==> src/rtl/count_sequencer.sv <==
// Sequencer for a WIDTH-bit event counter: start/stop/pause, programmable
// terminal count, up/down direction, one-shot or auto-reload with a reload tally.
module count_sequencer #(
    parameter int WIDTH = 3,
    parameter int WRAPW = 8
) (
    input  logic             clk,
    input  logic             rst,
    input  logic             start,
    input  logic             stop,
    input  logic             pause,
    input  logic             up_down,
    input  logic             auto_reload,
    input  logic [WIDTH-1:0] limit,
    output logic [WIDTH-1:0] count,
    output logic             busy,
    output logic             done,
    output logic [WRAPW-1:0] wraps
);

    typedef enum logic [1:0] {
        ST_IDLE  = 2'd0,
        ST_RUN   = 2'd1,
        ST_PAUSE = 2'd2,
        ST_DONE  = 2'd3
    } state_t;

    localparam logic [WIDTH-1:0] CNT_ZERO = {WIDTH{1'b0}};
    localparam logic [WIDTH-1:0] CNT_ONE  = WIDTH'(1'b1);
    localparam logic [WRAPW-1:0] WRP_ZERO = {WRAPW{1'b0}};
    localparam logic [WRAPW-1:0] WRP_ONE  = WRAPW'(1'b1);
    localparam logic [WRAPW-1:0] WRP_MAX  = {WRAPW{1'b1}};

    state_t           state_q;
    logic [WIDTH-1:0] count_q;
    logic [WIDTH-1:0] limit_q;
    logic             dir_q;
    logic             reload_q;
    logic             done_q;
    logic [WRAPW-1:0] wraps_q;

    logic [WIDTH-1:0] term_d;
    logic [WIDTH-1:0] seed_d;
    logic [WIDTH-1:0] step_d;
    logic [WRAPW-1:0] wraps_inc_d;

    // Terminal/seed/step values derived only from the latched sequence settings
    always_comb begin
        term_d      = CNT_ZERO;
        seed_d      = CNT_ZERO;
        step_d      = count_q;
        wraps_inc_d = wraps_q;
        if (dir_q) begin
            term_d = limit_q;
            seed_d = CNT_ZERO;
            step_d = count_q + CNT_ONE;
        end else begin
            term_d = CNT_ZERO;
            seed_d = limit_q;
            step_d = count_q - CNT_ONE;
        end
        if (wraps_q != WRP_MAX) begin
            wraps_inc_d = wraps_q + WRP_ONE;
        end else begin
            wraps_inc_d = WRP_MAX;
        end
    end

    // Sequencer FSM; stop overrides start, start overrides pause, pause overrides counting
    always_ff @(posedge clk or negedge rst) begin
        if (!rst) begin
            state_q  <= ST_IDLE;
            count_q  <= CNT_ZERO;
            limit_q  <= CNT_ZERO;
            dir_q    <= 1'b0;
            reload_q <= 1'b0;
            done_q   <= 1'b0;
            wraps_q  <= WRP_ZERO;
        end else begin
            done_q <= 1'b0;
            if (stop) begin
                state_q <= ST_IDLE;
                count_q <= CNT_ZERO;
            end else begin
                case (state_q)
                    ST_IDLE, ST_DONE: begin
                        if (start) begin
                            limit_q  <= limit;
                            dir_q    <= up_down;
                            reload_q <= auto_reload;
                            count_q  <= up_down ? CNT_ZERO : limit;
                            wraps_q  <= WRP_ZERO;
                            state_q  <= ST_RUN;
                        end else begin
                            state_q <= state_q;
                        end
                    end
                    ST_RUN: begin
                        if (pause) begin
                            state_q <= ST_PAUSE;
                        end else if (count_q == term_d) begin
                            done_q <= 1'b1;
                            if (reload_q) begin
                                count_q <= seed_d;
                                wraps_q <= wraps_inc_d;
                            end else begin
                                state_q <= ST_DONE;
                            end
                        end else begin
                            count_q <= step_d;
                        end
                    end
                    ST_PAUSE: begin
                        if (!pause) begin
                            state_q <= ST_RUN;
                        end else begin
                            state_q <= ST_PAUSE;
                        end
                    end
                    default: begin
                        state_q <= ST_IDLE;
                        count_q <= CNT_ZERO;
                    end
                endcase
            end
        end
    end

    assign count = count_q;
    assign busy  = (state_q == ST_RUN) || (state_q == ST_PAUSE);
    assign done  = done_q;
    assign wraps = wraps_q;

endmodule

==> config.mk <==
export PLATFORM = ihp-sg13g2
export DESIGN_NAME = count_sequencer
export DESIGN_NICKNAME = d
export VERILOG_FILES = /design/src/rtl/count_sequencer.sv
export SDC_FILE = /design/constraint.sdc
export NUM_CORES = 1
export LEC_CHECK = 0
export ABC_AREA = 1
export BUFFER_PORTS_ARGS = -buffer_cell sg13g2_buf_4
export CAP_MARGIN = 20
export CORE_AREA = 18 18 81 84
export DETAILED_ROUTE_END_ITERATION = 8
export DIE_AREA = 0 0 99 102
export HOLD_SLACK_MARGIN = 0.15
export PLACE_DENSITY = 0.78
export SKIP_CTS_REPAIR_TIMING = 1
export SYNTH_ARGS = -nofsm -noshare
export SYNTH_HDL_FRONTEND = slang
export SYNTH_SLANG_ARGS = --single-unit
==> constraint.sdc <==
create_clock -name clk -period 2.9 [get_ports clk]
set_input_delay 0 -clock clk [delete_from_list [all_inputs] [get_ports clk]]
set_output_delay 0 -clock clk [all_outputs]
set_load 0.02 [all_outputs]
=== Word-level counts from Yosys, hierarchy flattened ===
Index checks and enable logic that the tools add are counted.

* Flip-flop bits (word level): 19
* Bits of input ports: 10
* Output and inout bits: 13
* Logic and storage cells: 61

* $add $sub $neg: 3
* Eq/ne operators: 14
* Muxes and demuxes: 27
* Bitwise logic cells: 1
* Reduce and logical (&&, ||, !) cells: 9

{| class="wikitable"
|+ Operators with widths
! operator !! count
|-
| $mux 8 || 5
|-
| $mux 3 || 9
|-
| $pmux 8 s2 || 1
|-
| $mux 2 || 6
|-
| $ne 4x4->1 const B || 3
|-
| $add 8x1->8 const B || 1
|-
| $ne 2x2->1 const B || 4
|-
| $ne 8x8->1 const B || 1
|-
| $ne 3x3->1 const B || 2
|-
| $pmux 2 s3 || 1
|-
| $pmux 3 s2 || 1
|-
| $reduce_and 3->1 || 2
|-
| $reduce_and 6->1 || 1
|-
| $eq 2x2->1 const B || 2
|-
| $mux 1 || 4
|-
| $reduce_and 4->1 || 1
|-
| $add 3x1->3 const B || 1
|-
| $eq 3x3->1 || 1
|-
| $reduce_bool 3->1 || 1
|-
| $sub 3x1->3 const B || 1
|-
| $eq 2x1->1 const B || 1
|-
| $logic_not 2->1 || 1
|-
| $reduce_bool 2->1 || 1
|-
| $reduce_or 2->1 || 1
|-
| 2 further kinds || 2
|}

=== Longest topological paths before layout ===
* Depth after elaboration: 6
* Mapped depth: 11
* Mapped depth without buffers: 11

=== Least setup slack after synthesis ===
Ideal clock, no wire load.

* Path kind: reg2reg
* Start point: reg count_q[0] (netlist: count[0])
* End point: reg wraps_q[1] (netlist: wraps[1])
* Setup time: 0.128 ns
* Arrival: 1.094 ns
* Required time: 2.772 ns
* Slack: 1.678 ns
* Cell stages (with the launch flop): 10
* Path buffers: 1
* Period minus slack after synthesis: 1.222 ns
* Cell sequence: dfrbpq_1 -> nand3_1 -> nand2_1 -> nand3_1 -> nand2_2 -> nand2_2 -> nor2_2 -> buf_2 -> nand2_1 -> o21ai_1

* Longest elaborated chain between the ends: 3

{| class="wikitable"
|+ Ends and longest elaborated chain
! element !! RTL line !! source
|-
| start, declared || 35 || <nowiki>logic [WIDTH-1:0] count_q;</nowiki>
|-
| start signal, assigned || 91 || <nowiki>count_q <= up_down ? CNT_ZERO : limit;</nowiki>
|-
| start signal, assigned || 110 || <nowiki>count_q <= step_d;</nowiki>
|-
| $eq 3x3->1 || 101 || <nowiki>end else if (count_q == term_d) begin</nowiki>
|-
| $ne 2x2->1 (no source line) || -- ||
|-
| $reduce_and 6->1 (no source line) || -- ||
|-
| end signal, assigned || 105 || <nowiki>wraps_q <= wraps_inc_d;</nowiki>
|-
| end, declared || 40 || <nowiki>logic [WRAPW-1:0] wraps_q;</nowiki>
|}

Every way passes these cells.
A chain may end at the register's enable or synchronous reset.

=== Worst setup path in the final report ===
* Start point: reg state_q[1]
* End point: reg wraps_q[3] (netlist: wraps[3])

* Longest elaborated chain between the ends: 4
* Elaborated cells between the ends (all ways): 11
* Classes of those cells: eq/ne: 6; mux: 1; reduce/logical: 4

{| class="wikitable"
|+ Ends and longest elaborated chain
! element !! RTL line !! source
|-
| start, declared || 34 || <nowiki>state_t state_q;</nowiki>
|-
| start signal, assigned || 95 || <nowiki>state_q <= state_q;</nowiki>
|-
| $eq 2x2->1 or $logic_not 2->1 (tied branches) || 85 || <nowiki>case (state_q)</nowiki>
|-
| $reduce_or 2->1 || 85 ||
|-
| $ne 2x2->1 (no source line) or $reduce_bool 2->1 (tied branches) || -- ||
|-
| $reduce_and 6->1 (no source line) || -- ||
|}

Parallel ways exist; a longest one is shown, timed or not.

==> run metrics <==
outcome finished, final reports clean; Pwr Total 959 uW; synthesized cell area 0.00208 mm2; Worst Path Required 2960 ps; Pwr per Cell Area 367 mW/mm2; die area 0.0101 mm2; initial antenna violation count 0; combinational share of power 36.9%; top-area cell type share of the netlist area 44.7%; final-stage net count 213; hold slack 161 ps; number of global-route vias before repair 1070; Arr. time, crit path 1680 ps; Setup TNS 0 ps; Worst path max stage delay 210 ps; Mean Syn Cell Area 12.9 um2; # IOs 23; total of max-cap violations 0; Syn-to-layout area delta 25.7%; max-slew violations 0; Worst Setup Start Kind flop; Highest Clock Rate 620 MHz; RSZ-0062 raised after global routing false; sequential standard cell area 931 um2; row count 17; Worst-path clk slew 60 ps; WL/cell 19.6 um; area leader, netlist dfrbpq_1; drt pass-1 iters 4; Num CTS Buffers 5; final setup skew 9.28 ps; final worst slack 1290 ps; # diodes 0; chip height 102 um; insertion delay to the later sink of the worst-skew pair 190 ps; fill cell count 198; sw power 323 uW; largest fanout on the critical path 8; Yosys warning total 1; GRT overflow 0; top post-synthesis cells by area dfrbpq_1 (45%), nand2_1 (16%), o21ai_1 (8.7%); gr usage total 5.82%; Worst Setup End Kind flop; final worst-path cycle share 55.7%; Reg power frac 53.6%; critical path's top delay family buffers and inverters; drt total wl 3.95 mm; Cells after Synth 161; Root Buffer buf_2; Buf/Inv on CP 4; flop2flop setup slack 1290 ps; final hold vios 0; Slew headroom 88.0%; max-fanout violation count 0; Hold Path Cell Cnt 6; port bufs 22; CTS H-tree depth 2; footprint of the multi-input gates 0.00101 mm2; Via Count 1127; synth unique cells 21; critical path depth 11; Placement Setup Slack 1340 ps; Clock Power Share 9.4%; RD Place Congestion 0.472; Starting Density 51.9%; Critical Setup Path Class reg2reg; worst-path cell chain inv_1 -> nand2_2 -> buf_1 -> nor2_1 -> nor3_1 -> o21ai_1 -> nor2_2 -> buf_1 -> buf_1 -> nand3_1 -> o21ai_1; Leak 105 nW; dpl cells 188; largest net degree at the start of global routing 9; maximum buffer depth of the clock tree 2; CTS tree built; Final setup violation count 0; post-synthesis net count 171; Die Width 99 um; share of layout cells above drive strength 1 15.8%; DRT antenna net count 0; placeable core area 0.00401 mm2; Vias/cell 5.58; Layout Cells excl Fill 202; DRC violations left 0; total internal power 636 uW; post-synthesis sequential area ratio 44.7%; initial DRC count 81; Worst R2R Path Depth 11; first-pass GRT wire length 6.39 mm; worst-margin pin slew 301 ps; worst hold path class in2reg; Final min period 1610 ps; DP Wirelength 3.14 mm; switching share of power 33.6%; Worst VDD drop 6760 uV; cell mode on critical path buf_1; #FFs+latches synth 19; TritonCTS Sinks 19; Slowest-stage cell, CP dfrbpq_1; # Taps 0
[cell type report]
type                       count  share of cell area, %
multi-input combinational    117                   38.6
inverter                      23                   4.79
sequential                    19                   35.6
clock inverter                 1                  0.208
clock buffer                   5                   1.73
timing repair buffer          37                   19.1
[cells in the final DEF, fill, tap and decap left out, drive strengths merged, types with 4 or more instances in the layout]
cell and instances:
nor3 4, dlygate4sd3 8, buf 34, nand2 50
a21oi 6, dfrbpq 19, nand3 15, inv 24
nor2 9, o21ai 20
[cell families (layout without fill, tap and decap cells)]
family / Yosys count / after routing / synth area share [%]
AO/OA/AOI/OAI: 29 / 29 / 13.1
AND/OR/NAND/NOR: 84 / 84 / 32.6
buffers and inverters: 25 / 66 / 6.80
flip-flops: 19 / 19 / 44.7
XOR/XNOR: 4 / 4 / 2.79
[power groups by stage]
stage	Clock [mW]	Combinational, mW	Sequential (mW)
floorplan	0	0.214	0.523
global placement	0	0.334	0.514
detailed placement	0	0.346	0.519
CTS	0.0936	0.348	0.513
global route	0.104	0.396	0.521
finish	0.0905	0.354	0.514
[cells in the mapped netlist]
cell type / n
o21ai_1: 20
nor2_2: 1
nand4_1: 1
a21oi_1: 6
buf_2: 1
buf_1: 1
nor3_1: 4
nand2_2: 4
dfrbpq_1: 19
a22oi_1: 1
and3_1: 1
a21o_1: 2
nand2b_1: 1
nor2b_1: 1
inv_1: 23
and2_1: 2
xnor2_1: 3
nor2_1: 8
nand3_1: 15
nand2_1: 46
xor2_1: 1
[final timing paths]
check                                        from                     end
setup / recovery           state_q[1]$_DFFE_PN0P_    wraps[3]$_DFFE_PN0P_
hold / removal                              start  state_q[1]$_DFFE_PN0P_
setup reg to reg           state_q[1]$_DFFE_PN0P_    wraps[3]$_DFFE_PN0P_
hold reg to reg            limit_q[2]$_DFFE_PN0P_  limit_q[2]$_DFFE_PN0P_
max in group asynchronous                     rst    wraps[7]$_DFFE_PN0P_
min in group asynchronous                     rst  state_q[1]$_DFFE_PN0P_
[metal layers]
metal   wire length [um]  vias up  global-route usage [%]
Metal1                 -      614                       -
Metal2              2210      486                    15.0
Metal3              1650       27                    8.92
Metal4                87        0                       0
Metal5                 0        -                       0
[flip-flops by register name, indices dropped and copies added (netlist names)]
signal and cells:
limit_q 3, done 1, state_q 2, dir_q 1
reload_q 1, count 3, wraps 8
[stage by stage]
step | instance area, um2 | utilization, %
final | 2620 | 65.2
after global routing | 2620 | 65.2
after CTS | 2490 | 62.0
after detailed placement | 2430 | 60.7
after global placement | 2430 | 60.7
after floorplan | 2080 | -
[worst register-to-register path, stage by stage, from the launching register on]
cell      delay, ps
dfrbpq_1        210
inv_1            50
nand2_2          30
buf_1           160
nor2_1           80
nor3_1          170
o21ai_1         170
nor2_2          100
buf_1           160
buf_1           190
nand3_1         110
o21ai_1          50
No activity file was read; power rests on OpenSTA's default activity.
